$ cat config.mk
export PLATFORM = asap7
export DESIGN_NAME = kuznechik_key_scheduler_flat
export DESIGN_NICKNAME = d
export VERILOG_FILES = /design/src/rtl/kuznechik_key_scheduler_if.sv /design/src/rtl/kuznechik_key_scheduler.sv /design/src/flat_wrapper.sv
export SDC_FILE = /design/constraint.sdc
export NUM_CORES = 2
export LEC_CHECK = 0
export BUFFER_PORTS_ARGS = -buffer_cell BUFx2_ASAP7_75t_R
export CAP_MARGIN = 40
export CORE_ASPECT_RATIO = 1.1
export CORE_MARGIN = 1.5
export CORE_UTILIZATION = 50
export CORNER = BC
export DETAILED_ROUTE_END_ITERATION = 16
export MAX_ROUTING_LAYER = M5
export PLACE_DENSITY = 0.73
export SYNTH_ARGS = -nofsm -noshare
export SYNTH_HDL_FRONTEND = slang
export SYNTH_SLANG_ARGS = --single-unit
$ cat constraint.sdc
# times in ps, capacitances in fF
create_clock -name clk -period 540 [get_ports clk]
set_clock_uncertainty 10 [all_clocks]
set_input_delay 27 -clock clk [delete_from_list [all_inputs] [get_ports clk]]
set_output_delay 27 -clock clk [all_outputs]
set_load 0.5 [all_outputs]
$ cat src/rtl/kuznechik_key_scheduler_if.sv
// kuznechik_key_scheduler_if: one round-key read port (request, grant, registered response)
interface kuznechik_key_scheduler_if;
  logic         req;
  logic [3:0]   idx;
  logic         gnt;
  logic         rd_valid;
  logic [127:0] rd_key;
  logic         rd_err;
  modport master (output req, idx, input gnt, rd_valid, rd_key, rd_err);
  modport slave (input req, idx, output gnt, rd_valid, rd_key, rd_err);
endinterface

$ cat src/rtl/kuznechik_key_scheduler.sv
// kuznechik_key_scheduler: drives keygen, stores 10 round keys, serves two round-robin read ports
module kuznechik_key_scheduler (
  input  logic                       clk,
  input  logic                       rst,
  input  logic                       start,
  input  logic [255:0]               master_key,
  output logic                       busy,
  output logic                       done,
  output logic                       keys_valid,
  output logic                       kg_rst_n,
  output logic [255:0]               kg_master_key,
  output logic                       kg_en,
  input  logic [255:0]               kg_round_keys,
  input  logic                       kg_ready,
  kuznechik_key_scheduler_if.slave   port_a,
  kuznechik_key_scheduler_if.slave   port_b
);
  typedef enum logic [1:0] {IDLE, LOAD, RUN, DONE} state_t;
  state_t state, state_n;
  logic [2:0] p;
  logic ptr;
  logic [127:0] store [10];
  logic acc, wr, last, ga, gb, va, vb, ea, eb;
  logic [127:0] ka, kb;
  always_comb begin
    acc = start && (state == IDLE || state == DONE);
    wr = kg_ready && state == RUN;
    last = wr && p == 3'd4;
    state_n = acc ? LOAD : state == LOAD ? RUN : last ? DONE : state;
    busy = state == LOAD || state == RUN;
    kg_rst_n = state == RUN || state == DONE;
    kg_en = state == RUN;
    ga = keys_valid && port_a.req && (!port_b.req || !ptr);
    gb = keys_valid && port_b.req && (!port_a.req || ptr);
  end
  always_ff @(posedge clk)
    if (rst) state <= IDLE;
    else state <= state_n;
  always_ff @(posedge clk)
    if (rst) begin
      p <= '0;
      ptr <= 1'b0;
      keys_valid <= 1'b0;
      done <= 1'b0;
      kg_master_key <= '0;
      va <= 1'b0;
      vb <= 1'b0;
      ea <= 1'b0;
      eb <= 1'b0;
      ka <= '0;
      kb <= '0;
    end else begin
      done <= last;
      if (acc) kg_master_key <= master_key;
      keys_valid <= acc ? 1'b0 : last ? 1'b1 : keys_valid;
      p <= state == LOAD ? 3'd0 : wr ? p + 3'd1 : p;
      if (keys_valid && port_a.req && port_b.req) ptr <= ~ptr;
      va <= ga;
      vb <= gb;
      if (ga) begin
        ka <= port_a.idx < 4'd10 ? store[port_a.idx] : '0;
        ea <= port_a.idx >= 4'd10;
      end
      if (gb) begin
        kb <= port_b.idx < 4'd10 ? store[port_b.idx] : '0;
        eb <= port_b.idx >= 4'd10;
      end
    end
  always_ff @(posedge clk)
    if (!rst && wr) begin
      store[{p, 1'b0}] <= kg_round_keys[255:128];
      store[{p, 1'b1}] <= kg_round_keys[127:0];
    end
  assign port_a.gnt = ga;
  assign port_b.gnt = gb;
  assign port_a.rd_valid = va;
  assign port_b.rd_valid = vb;
  assign port_a.rd_key = ka;
  assign port_b.rd_key = kb;
  assign port_a.rd_err = ea;
  assign port_b.rd_err = eb;
endmodule

$ cat src/flat_wrapper.sv
// flat-port wrapper written by rule: the top's interface ports become plain ports
module kuznechik_key_scheduler_flat 
  (clk, rst, start, master_key, busy, done, keys_valid, kg_rst_n, kg_master_key, kg_en, kg_round_keys, kg_ready, port_a_req, port_a_idx, port_a_gnt, port_a_rd_valid, port_a_rd_key, port_a_rd_err, port_b_req, port_b_idx, port_b_gnt, port_b_rd_valid, port_b_rd_key, port_b_rd_err);
  kuznechik_key_scheduler_if port_a_i ();
  kuznechik_key_scheduler_if port_b_i ();
  input  logic clk;
  input  logic rst;
  input  logic start;
  input  logic [255:0] master_key;
  output logic busy;
  output logic done;
  output logic keys_valid;
  output logic kg_rst_n;
  output logic [255:0] kg_master_key;
  output logic kg_en;
  input  logic [255:0] kg_round_keys;
  input  logic kg_ready;
  input wire logic [$bits(port_a_i.req)-1:0] port_a_req;
  input wire logic [$bits(port_a_i.idx)-1:0] port_a_idx;
  output wire logic [$bits(port_a_i.gnt)-1:0] port_a_gnt;
  output wire logic [$bits(port_a_i.rd_valid)-1:0] port_a_rd_valid;
  output wire logic [$bits(port_a_i.rd_key)-1:0] port_a_rd_key;
  output wire logic [$bits(port_a_i.rd_err)-1:0] port_a_rd_err;
  input wire logic [$bits(port_b_i.req)-1:0] port_b_req;
  input wire logic [$bits(port_b_i.idx)-1:0] port_b_idx;
  output wire logic [$bits(port_b_i.gnt)-1:0] port_b_gnt;
  output wire logic [$bits(port_b_i.rd_valid)-1:0] port_b_rd_valid;
  output wire logic [$bits(port_b_i.rd_key)-1:0] port_b_rd_key;
  output wire logic [$bits(port_b_i.rd_err)-1:0] port_b_rd_err;
  assign port_a_i.req = port_a_req;
  assign port_a_i.idx = port_a_idx;
  assign port_a_gnt = port_a_i.gnt;
  assign port_a_rd_valid = port_a_i.rd_valid;
  assign port_a_rd_key = port_a_i.rd_key;
  assign port_a_rd_err = port_a_i.rd_err;
  assign port_b_i.req = port_b_req;
  assign port_b_i.idx = port_b_idx;
  assign port_b_gnt = port_b_i.gnt;
  assign port_b_rd_valid = port_b_i.rd_valid;
  assign port_b_rd_key = port_b_i.rd_key;
  assign port_b_rd_err = port_b_i.rd_err;
  kuznechik_key_scheduler u_core (.clk(clk), .rst(rst), .start(start), .master_key(master_key), .busy(busy), .done(done), .keys_valid(keys_valid), .kg_rst_n(kg_rst_n), .kg_master_key(kg_master_key), .kg_en(kg_en), .kg_round_keys(kg_round_keys), .kg_ready(kg_ready), .port_a(port_a_i), .port_b(port_b_i));
endmodule
$ cat asap7_excerpts/config.mk
# Some lines of asap7/config.mk
# The design's config.mk overrides what is set with ?=.
export DONT_USE_CELLS          = *x1p*_ASAP7* *xp*_ASAP7*
export DONT_USE_CELLS          += SDF* ICG*
export PLACE_DENSITY ?= 0.60
export MIN_ROUTING_LAYER       ?= M2
export MIN_CLK_ROUTING_LAYER   ?= M4
export MAX_ROUTING_LAYER       ?= M7
$ cat asap7_excerpts/tech.lef
# Some lines of asap7/lef/asap7_tech_1x_201209.lef
LAYER M1
  TYPE ROUTING ;
  DIRECTION VERTICAL ;
  PITCH 0.036 ;
  WIDTH 0.018 ;
END M1
LAYER M2
  TYPE ROUTING ;
  DIRECTION HORIZONTAL ;
  WIDTH 0.018 ;
  PITCH 0.045 0.036 ;
END M2
LAYER M3
  TYPE ROUTING ;
  DIRECTION VERTICAL ;
  PITCH 0.036 ;
  WIDTH 0.018 ;
END M3
LAYER M4
  TYPE ROUTING ;
  DIRECTION HORIZONTAL ;
  PITCH 0.048 ;
  WIDTH 0.024 ;
END M4
LAYER M5
  TYPE ROUTING ;
  DIRECTION VERTICAL ;
  PITCH 0.048 ;
  WIDTH 0.024 ;
END M5
LAYER M6
  TYPE ROUTING ;
  DIRECTION HORIZONTAL ;
  PITCH 0.064 ;
  WIDTH 0.032 ;
END M6
LAYER M7
  TYPE ROUTING ;
  DIRECTION VERTICAL ;
  PITCH 0.064 ;
  WIDTH 0.032 ;
  TYPE ROUTING ;
  DIRECTION VERTICAL ;
END M7
# Some lines of asap7/lef/asap7sc7p5t_28_R_1x_220121a.lef
SITE asap7sc7p5t
  CLASS CORE ;
  SIZE 0.054 BY 0.270 ;
END asap7sc7p5t
$ cat asap7_excerpts/setRC.tcl
# Some lines of asap7/setRC.tcl
# kohm/um and fF/um, for estimates until the routed wires are extracted.
set_layer_rc -layer M2 -resistance 4.62311E-02 -capacitance 1.84542E-01
set_layer_rc -layer M3 -resistance 3.63251E-02 -capacitance 1.53955E-01
set_layer_rc -layer M4 -resistance 2.03083E-02 -capacitance 1.89434E-01
set_layer_rc -layer M5 -resistance 1.93005E-02 -capacitance 1.71593E-01
set_layer_rc -layer M6 -resistance 1.18619E-02 -capacitance 1.76146E-01
set_layer_rc -layer M7 -resistance 1.25311E-02 -capacitance 1.47030E-01
set_wire_rc -signal -resistance 3.23151E-02 -capacitance 1.73323E-01
set_wire_rc -clock -resistance 5.13971E-02 -capacitance 1.44549E-01
$ cat asap7_excerpts/cells.lib
/* Excerpt of the cell library that the flow read, with its values unchanged. Cells: for some kinds
   of gate, the type with the most instances after synthesis. It also covers part of the worst setup
   path after layout. Delay tables are given for some arcs of that path. The other tables are
   samples, cut to their first index points. All files have the units and conditions of the first.
   Everything else is left out. */
/* asap7/lib/NLDM/asap7sc7p5t_AO_RVT_FF_nldm_211120.lib.gz */
library (asap7sc7p5t_AO_RVT_FF_nldm_211120) {
  delay_model : table_lookup;
  capacitive_load_unit (1,ff);
  leakage_power_unit : "1pW";
  time_unit : "1ps";
  voltage_unit : "1V";
  input_threshold_pct_fall : 50;
  input_threshold_pct_rise : 50;
  nom_temperature : 0;
  nom_voltage : 0.77;
  output_threshold_pct_fall : 50;
  output_threshold_pct_rise : 50;
  slew_lower_threshold_pct_fall : 10;
  slew_lower_threshold_pct_rise : 10;
  slew_upper_threshold_pct_fall : 90;
  slew_upper_threshold_pct_rise : 90;
  operating_conditions (PVT_0P77V_0C) {
    process : 1;
    temperature : 0;
    voltage : 0.77;
  }
  cell (AO21x1_ASAP7_75t_R) {
    area : 0.08748;
    leakage_power () {
      value : 82.0151;
    }
    pin (Y) {
      direction : output;
      function : "(A1 * A2) + (B)";
    }
    pin (A1) {
      direction : input;
      capacitance : 0.620008;
    }
    pin (A2) {
      direction : input;
      capacitance : 0.634173;
    }
    pin (B) {
      direction : input;
      capacitance : 0.634463;
    }
  }
}
/* asap7/lib/NLDM/asap7sc7p5t_INVBUF_RVT_FF_nldm_220122.lib.gz */
library (asap7sc7p5t_INVBUF_RVT_FF_nldm_211120) {
  lu_table_template (delay_template_7x7_x1) {
    variable_1 : input_net_transition;
    variable_2 : total_output_net_capacitance;
  }
  cell (BUFx6f_ASAP7_75t_R) {
    area : 0.1458;
    pin (Y) {
      direction : output;
      function : "A";
      timing () {
        related_pin : "A";
        timing_sense : positive_unate;
        timing_type : combinational;
        cell_fall (delay_template_7x7_x1) {
          index_1 ("5, 10, 20, 40, 80, 160, 320");
          index_2 ("2.88, 5.76, 11.52, 23.04, 46.08, 92.16, 184.32");
          values ( \
            "11.6621, 13.293, 16.0337, 20.8956, 30.1405, 48.369, 84.7359", \
            "13.3651, 14.9841, 17.745, 22.5971, 31.841, 50.0699, 86.4332", \
            "16.4406, 18.0847, 20.795, 25.6444, 34.9128, 53.1437, 89.5148", \
            "20.8547, 22.59, 25.426, 30.38, 39.6808, 57.9089, 94.2168", \
            "27.0463, 28.9333, 31.9833, 37.1106, 46.4456, 64.7215, 101.006", \
            "35.7222, 37.8226, 41.1084, 46.4533, 55.8543, 74.0139, 110.301", \
            "48.2373, 50.5824, 54.2681, 60.1279, 69.7688, 87.9994, 124.265" \
          );
        }
      }
    }
    pin (A) {
      direction : input;
      capacitance : 1.33316;
    }
  }
  cell (INVx1_ASAP7_75t_R) {
    area : 0.04374;
    leakage_power () {
      value : 32.6162;
    }
    pin (Y) {
      direction : output;
      function : "!A";
    }
    pin (A) {
      direction : input;
      capacitance : 0.683716;
    }
  }
}
/* asap7/lib/NLDM/asap7sc7p5t_SIMPLE_RVT_FF_nldm_211120.lib.gz */
library (asap7sc7p5t_SIMPLE_RVT_FF_nldm_250407) {
  lu_table_template (delay_template_7x7) {
    variable_1 : input_net_transition;
    variable_2 : total_output_net_capacitance;
  }
  cell (NAND2x1_ASAP7_75t_R) {
    area : 0.08748;
    cell_leakage_power : 73.0228;
    leakage_power () {
      value : 73.0228;
    }
    pin (Y) {
      direction : output;
      function : "(!A) + (!B)";
    }
    pin (A) {
      direction : input;
      capacitance : 1.07898;
    }
    pin (B) {
      direction : input;
      capacitance : 1.08055;
    }
  }
  cell (OR5x2_ASAP7_75t_R) {
    area : 0.13122;
    pin (Y) {
      direction : output;
      function : "(A) + (B) + (C) + (D) + (E)";
      timing () {
        related_pin : "E";
        timing_sense : positive_unate;
        timing_type : combinational;
        cell_fall (delay_template_7x7) {
          index_1 ("5, 10, 20, 40, 80, 160, 320");
          index_2 ("1.44, 2.88, 5.76, 11.52, 23.04, 46.08, 92.16");
          values ( \
            "38.7573, 42.3403, 48.0643, 57.3065, 72.8786, 100.977, 154.95", \
            "39.629, 43.2119, 48.9314, 58.1752, 73.7718, 101.849, 155.817", \
            "41.0687, 44.6497, 50.3752, 59.6173, 75.1861, 103.284, 157.262", \
            "43.5211, 47.094, 52.8211, 62.0677, 77.6479, 105.745, 159.718", \
            "46.9459, 50.6032, 56.4196, 65.7553, 81.4581, 109.614, 163.574", \
            "51.8719, 55.6202, 61.5951, 71.183, 87.1176, 115.505, 169.602", \
            "60.4413, 64.4383, 70.7547, 80.7587, 97.1399, 125.764, 180.017" \
          );
        }
      }
    }
    pin (A) {
      direction : input;
      capacitance : 0.567263;
    }
    pin (B) {
      direction : input;
      capacitance : 0.522543;
    }
    pin (C) {
      direction : input;
      capacitance : 0.520554;
    }
    pin (D) {
      direction : input;
      capacitance : 0.52043;
    }
    pin (E) {
      direction : input;
      capacitance : 0.562403;
    }
  }
}
/* asap7/lib/NLDM/asap7sc7p5t_SEQ_RVT_FF_nldm_220123.lib */
library (asap7sc7p5t_SEQ_RVT_FF_nldm_220123) {
  power_lut_template (passive_power_template_7x1) {
    variable_1 : input_transition_time;
  }
  cell (DFFHQNx1_ASAP7_75t_R) {
    area : 0.2916;
    leakage_power () {
      value : 150.698;
    }
    pin (QN) {
      direction : output;
      function : "IQN";
    }
    pin (CLK) {
      direction : input;
      capacitance : 0.52201;
      internal_power () {
        when : "(!D * !QN)";
        fall_power (passive_power_template_7x1) {
          index_1 ("5, 10");
          values ( \
            "0.729938, 0.724046" \
          );
        }
      }
    }
    pin (D) {
      direction : input;
      capacitance : 0.62135;
    }
    ff (IQN,IQNN) {
      clocked_on : "CLK";
      next_state : "!D";
    }
  }
}
Cells and area after synthesis, for the excerpt's cell types
{"cell_type": "DFFHQNx1", "n": 1804, "area_um2": 526.046}
{"cell_type": "AO21x1", "n": 1739, "area_um2": 152.128}
{"cell_type": "NAND2x1", "n": 1487, "area_um2": 130.083}
{"cell_type": "INVx1", "n": 1169, "area_um2": 51.132}
{"cell_type": "BUFx6f", "n": 39, "area_um2": 5.686}
{"cell_type": "other types (20)", "n": 4235, "area_um2": 415.705}
{"cell_type": "all cells", "n": 10473, "area_um2": 1280.780}

Slew, load and delay along the final worst setup path
Loads are pin plus wire capacitance. Wire resistance can move a delay away from a plain table lookup.
{"block": "layout_launch", "path_type": "flip-flop to flip-flop", "launch_clk_at_ps": 86.1}
{"cell_type": "DFFHQNx1", "pins": "CLK -> QN", "edge_in_out": "rise -> rise", "wire_delay_in_ps": 0.0, "input_transition_ps": 16.5, "fanout": 6, "load_cap_fF": 5.42, "cell_delay_ps": 53.6, "out_arrival_ps": 139.7}
{"cell_type": "INVx2", "pins": "A -> Y", "edge_in_out": "rise -> fall", "wire_delay_in_ps": 0.5, "input_transition_ps": 41.3, "fanout": 3, "load_cap_fF": 2.03, "cell_delay_ps": 10.4, "out_arrival_ps": 150.7}
{"cell_type": "OR3x1", "pins": "A -> Y", "edge_in_out": "fall -> fall", "wire_delay_in_ps": 0.1, "input_transition_ps": 13.6, "fanout": 5, "load_cap_fF": 6.29, "cell_delay_ps": 35.2, "out_arrival_ps": 186.0}
{"cell_type": "OR5x2", "pins": "E -> Y", "edge_in_out": "fall -> fall", "wire_delay_in_ps": 1.4, "input_transition_ps": 37.5, "fanout": 21, "load_cap_fF": 35.64, "cell_delay_ps": 80.7, "out_arrival_ps": 268.1}
{"cell_type": "BUFx6f", "pins": "A -> Y", "edge_in_out": "fall -> fall", "wire_delay_in_ps": 23.0, "input_transition_ps": 131.4, "fanout": 69, "load_cap_fF": 73.53, "cell_delay_ps": 39.8, "out_arrival_ps": 330.9}
{"cell_type": "NAND2x1", "pins": "B -> Y", "edge_in_out": "fall -> rise", "wire_delay_in_ps": 62.5, "input_transition_ps": 200.5, "fanout": 1, "load_cap_fF": 0.76, "cell_delay_ps": 29.3, "out_arrival_ps": 422.7}
{"cell_type": "OA21x2", "pins": "B -> Y", "edge_in_out": "rise -> rise", "wire_delay_in_ps": 0.1, "input_transition_ps": 32.1, "fanout": 1, "load_cap_fF": 0.80, "cell_delay_ps": 19.5, "out_arrival_ps": 442.2}
{"block": "layout_capture", "arrival_time_ps": 442.3, "required_ps": 600.9, "setup_slack_ps": 158.6}

==> reports/metrics.cfg <==
[run_status]
status=finished, violations left
violations=max-slew violations

[sta]
rsz0062_at_grt=false
setup_viol=0
tns_ps=0
tightest_slew_ps=330
setup_ws_ps=159
fin_crit_ps=381
clock.fmax_mhz=2620
slew_headroom=-0.0314
hold_viol=0
final_max_slew_viol_count=24
min_period_over_period=0.706

[route]
vias=117000
drtPass1Iterations=7
ant_nets=0
routed_wl_mm=43.4
drc=0
avgViaCountPerCell=7.95
initialDrtViolationCount=3323
wl_per_cell_um=2.93

[critical_path]
crit_required_ps=601
worstPathCellList=INVx2 > OR3x1 > OR5x2 > BUFx6f > NAND2x1 > OA21x2
reg2reg_depth=6
crit_fanout=69
reg2reg_to=u_core.store[7][100]
path_class=reg -> reg
r2r-start=u_core.state[0]
crit_path_end_kind=flop
slowest_delay_ps=81
arrival_ps=442
cp-start-kind=flop
reg2reg_slack_ps=159
crit_start=u_core.state[0]
slowest_stage=OR5x2

[grt]
grt_usage=0.204
first_global_vias=97400
grt_pass1_wl_mm=57.3
grt_max_degree=135
grt-ovfl-total=0

[clock_network]
cts_sinks=1804
cts_tree=done
cts_max_level=3
cts_buffers=93
clk_pin_slew_worst_paths_ps=17
clockBufferDepth=3
post_cts.repair.setup_buffers=0
cts-root-buf=BUFx16f
clock_latency_ps=89

[logic_synthesis]
synth_nets=11000
synth-seq-cells=1804
synth_top_flop_cell=DFFHQNx1
syn_area_um2=1280
avgSynthCellArea_um2=0.122
ys_warn_count=1
synth_seq_area_share=0.411
ys_types=25
async_flop_share=0
synthCells=10500

[min_path]
hold_path_end=u_core.store[6][66]
min_path_cells=6
hp-class=in -> reg
min-delay-start=kg_round_keys[194]

[floorplanning]
core_um2=2550
std_cell_rows=196
die_x_um=51.3
io_pins=1049
start_util=0.502
fp.dieH_um=56.1
die_area_um2=2870

[pwr]
p_leak_nw=1100
peakVddDrop_v=0.00585
powerDensity_nw_per_um2=9490

[place]
dpl-instance-area_um2=1330
io_buffers=1048
dp_hpwl_mm=24.7
routabilityCongestion=0.711
dp.cells=11300
place_ws_ps=172

[finish]
stdcell_count=14800
diodes=0
final_area_um2=1620
syn2layout_area_growth_pct=26.7
mostFrequentLayoutCells=4342 x BUFx2, 1804 x DFFHQNx1, 1739 x AO21x1
layout_commonest_cell=BUFx2
drive_above_1_share=0.457
fin_util=0.636
nNetsFinal=14700

[run]
drv_cap=0

synthesized netlist by cell type (5+ instances only):
| cell | count | area, um^2 |
|---|---|---|
| BUFx4f | 24 | 2.80 |
| AO22x1 | 26 | 3.41 |
| DFFHQNx1 | 1804 | 526 |
| AO21x1 | 1739 | 152 |
| INVx1 | 1169 | 51.1 |
| NAND2x1 | 1487 | 130 |
| OA21x2 | 681 | 69.5 |
| BUFx3 | 165 | 14.4 |
| OR3x1 | 225 | 19.7 |
| AND2x2 | 12 | 1.05 |
| AO221x1 | 136 | 19.8 |
| BUFx2 | 664 | 48.4 |
| AO32x1 | 94 | 11.0 |
| AND4x1 | 7 | 0.714 |
| OA211x2 | 1099 | 128 |
| NOR2x1 | 1083 | 94.7 |
| BUFx6f | 39 | 5.69 |
| AND3x1 | 5 | 0.437 |
metrics by stage:
stage	hold WS [ps]	power (mW)
detailed placement	34.7	9.90
finish	5.16	15.4
global route	-1.78	15.7
floorplan	13.3	9.35
global placement	34.8	9.85
CTS	-68.7	15.0
per-layer routing:
metal / up-vias / global-route usage / wire length (um)
M2: 61700 / 0.345 / 13300
M5: 0 / 0.0449 / 2500
M7: - / - / 0
M3: 11500 / 0.335 / 21000
M4: 1710 / 0.0368 / 6540
M6: 0 / - / 0
M1: 42500 / - / -
power by group:
group | switching (mW) | internal [mW] | total [mW]
Combinational | 1.64 | 2.13 | 3.77
Clock | 1.91 | 2.89 | 4.80
Sequential | 0.614 | 6.21 | 6.83
Total | 4.17 | 11.2 | 15.4
worst max path at each step:
stage	end	cells after the start
2_1_floorplan	u_core.store[6][100]	8
3_3_place_gp	u_core.port_a.rd_key[71]	6
4_1_cts	busy	5
5_1_grt	u_core.store[2][18]	7
3_5_place_dp	u_core.store[3][22]	7
6_report	u_core.store[7][100]	6
sequential cells by signal, summed over array words and instances (netlist names), 2 cells and up:
| register | cells |
|---|---|
| u_core.kg_master_key | 256 |
| u_core.state | 2 |
| u_core.p | 3 |
| u_core.port_a.rd_key | 128 |
| u_core.port_b.rd_key | 128 |
| u_core.store | 1280 |
critical path: cells and delay by family (launching register included):
family	cells	cell delay, ps
compound gates	1	19
buf+inv	2	50
flops	1	54
simple gates	3	145
timing repair:
item                                   4_1_cts  5_1_grt
setup endpoints to repair                    0        0
endpoints found under the hold margin     1607      568
hold buffers                              2301      984
resized for setup                            0        0
final cells by class:
| cell class | count | area (um^2) |
|---|---|---|
| timing repair buffer | 4542 | 343 |
| multi-input combinational | 6604 | 633 |
| inverter | 1173 | 51.4 |
| clock buffer | 145 | 51.5 |
| sequential | 1804 | 526 |
| clock inverter | 26 | 3.89 |
| tap | 491 | 14.3 |
| fill | 10900 | 929 |
kinds of logic (layout without fill, tap and decap cells):
logic type | after synthesis | count (layout) | share of synthesized area
AOI/OAI and AO/OA | 3776 | 3776 | 0.300
and+or+nand+nor | 2824 | 2824 | 0.193
buffers and inverters | 2065 | 5886 | 0.0958
xor gates and xnor gates | 4 | 4 | 0.000501
DFF | 1804 | 1804 | 0.411
(Power assumes the default switching activity.)
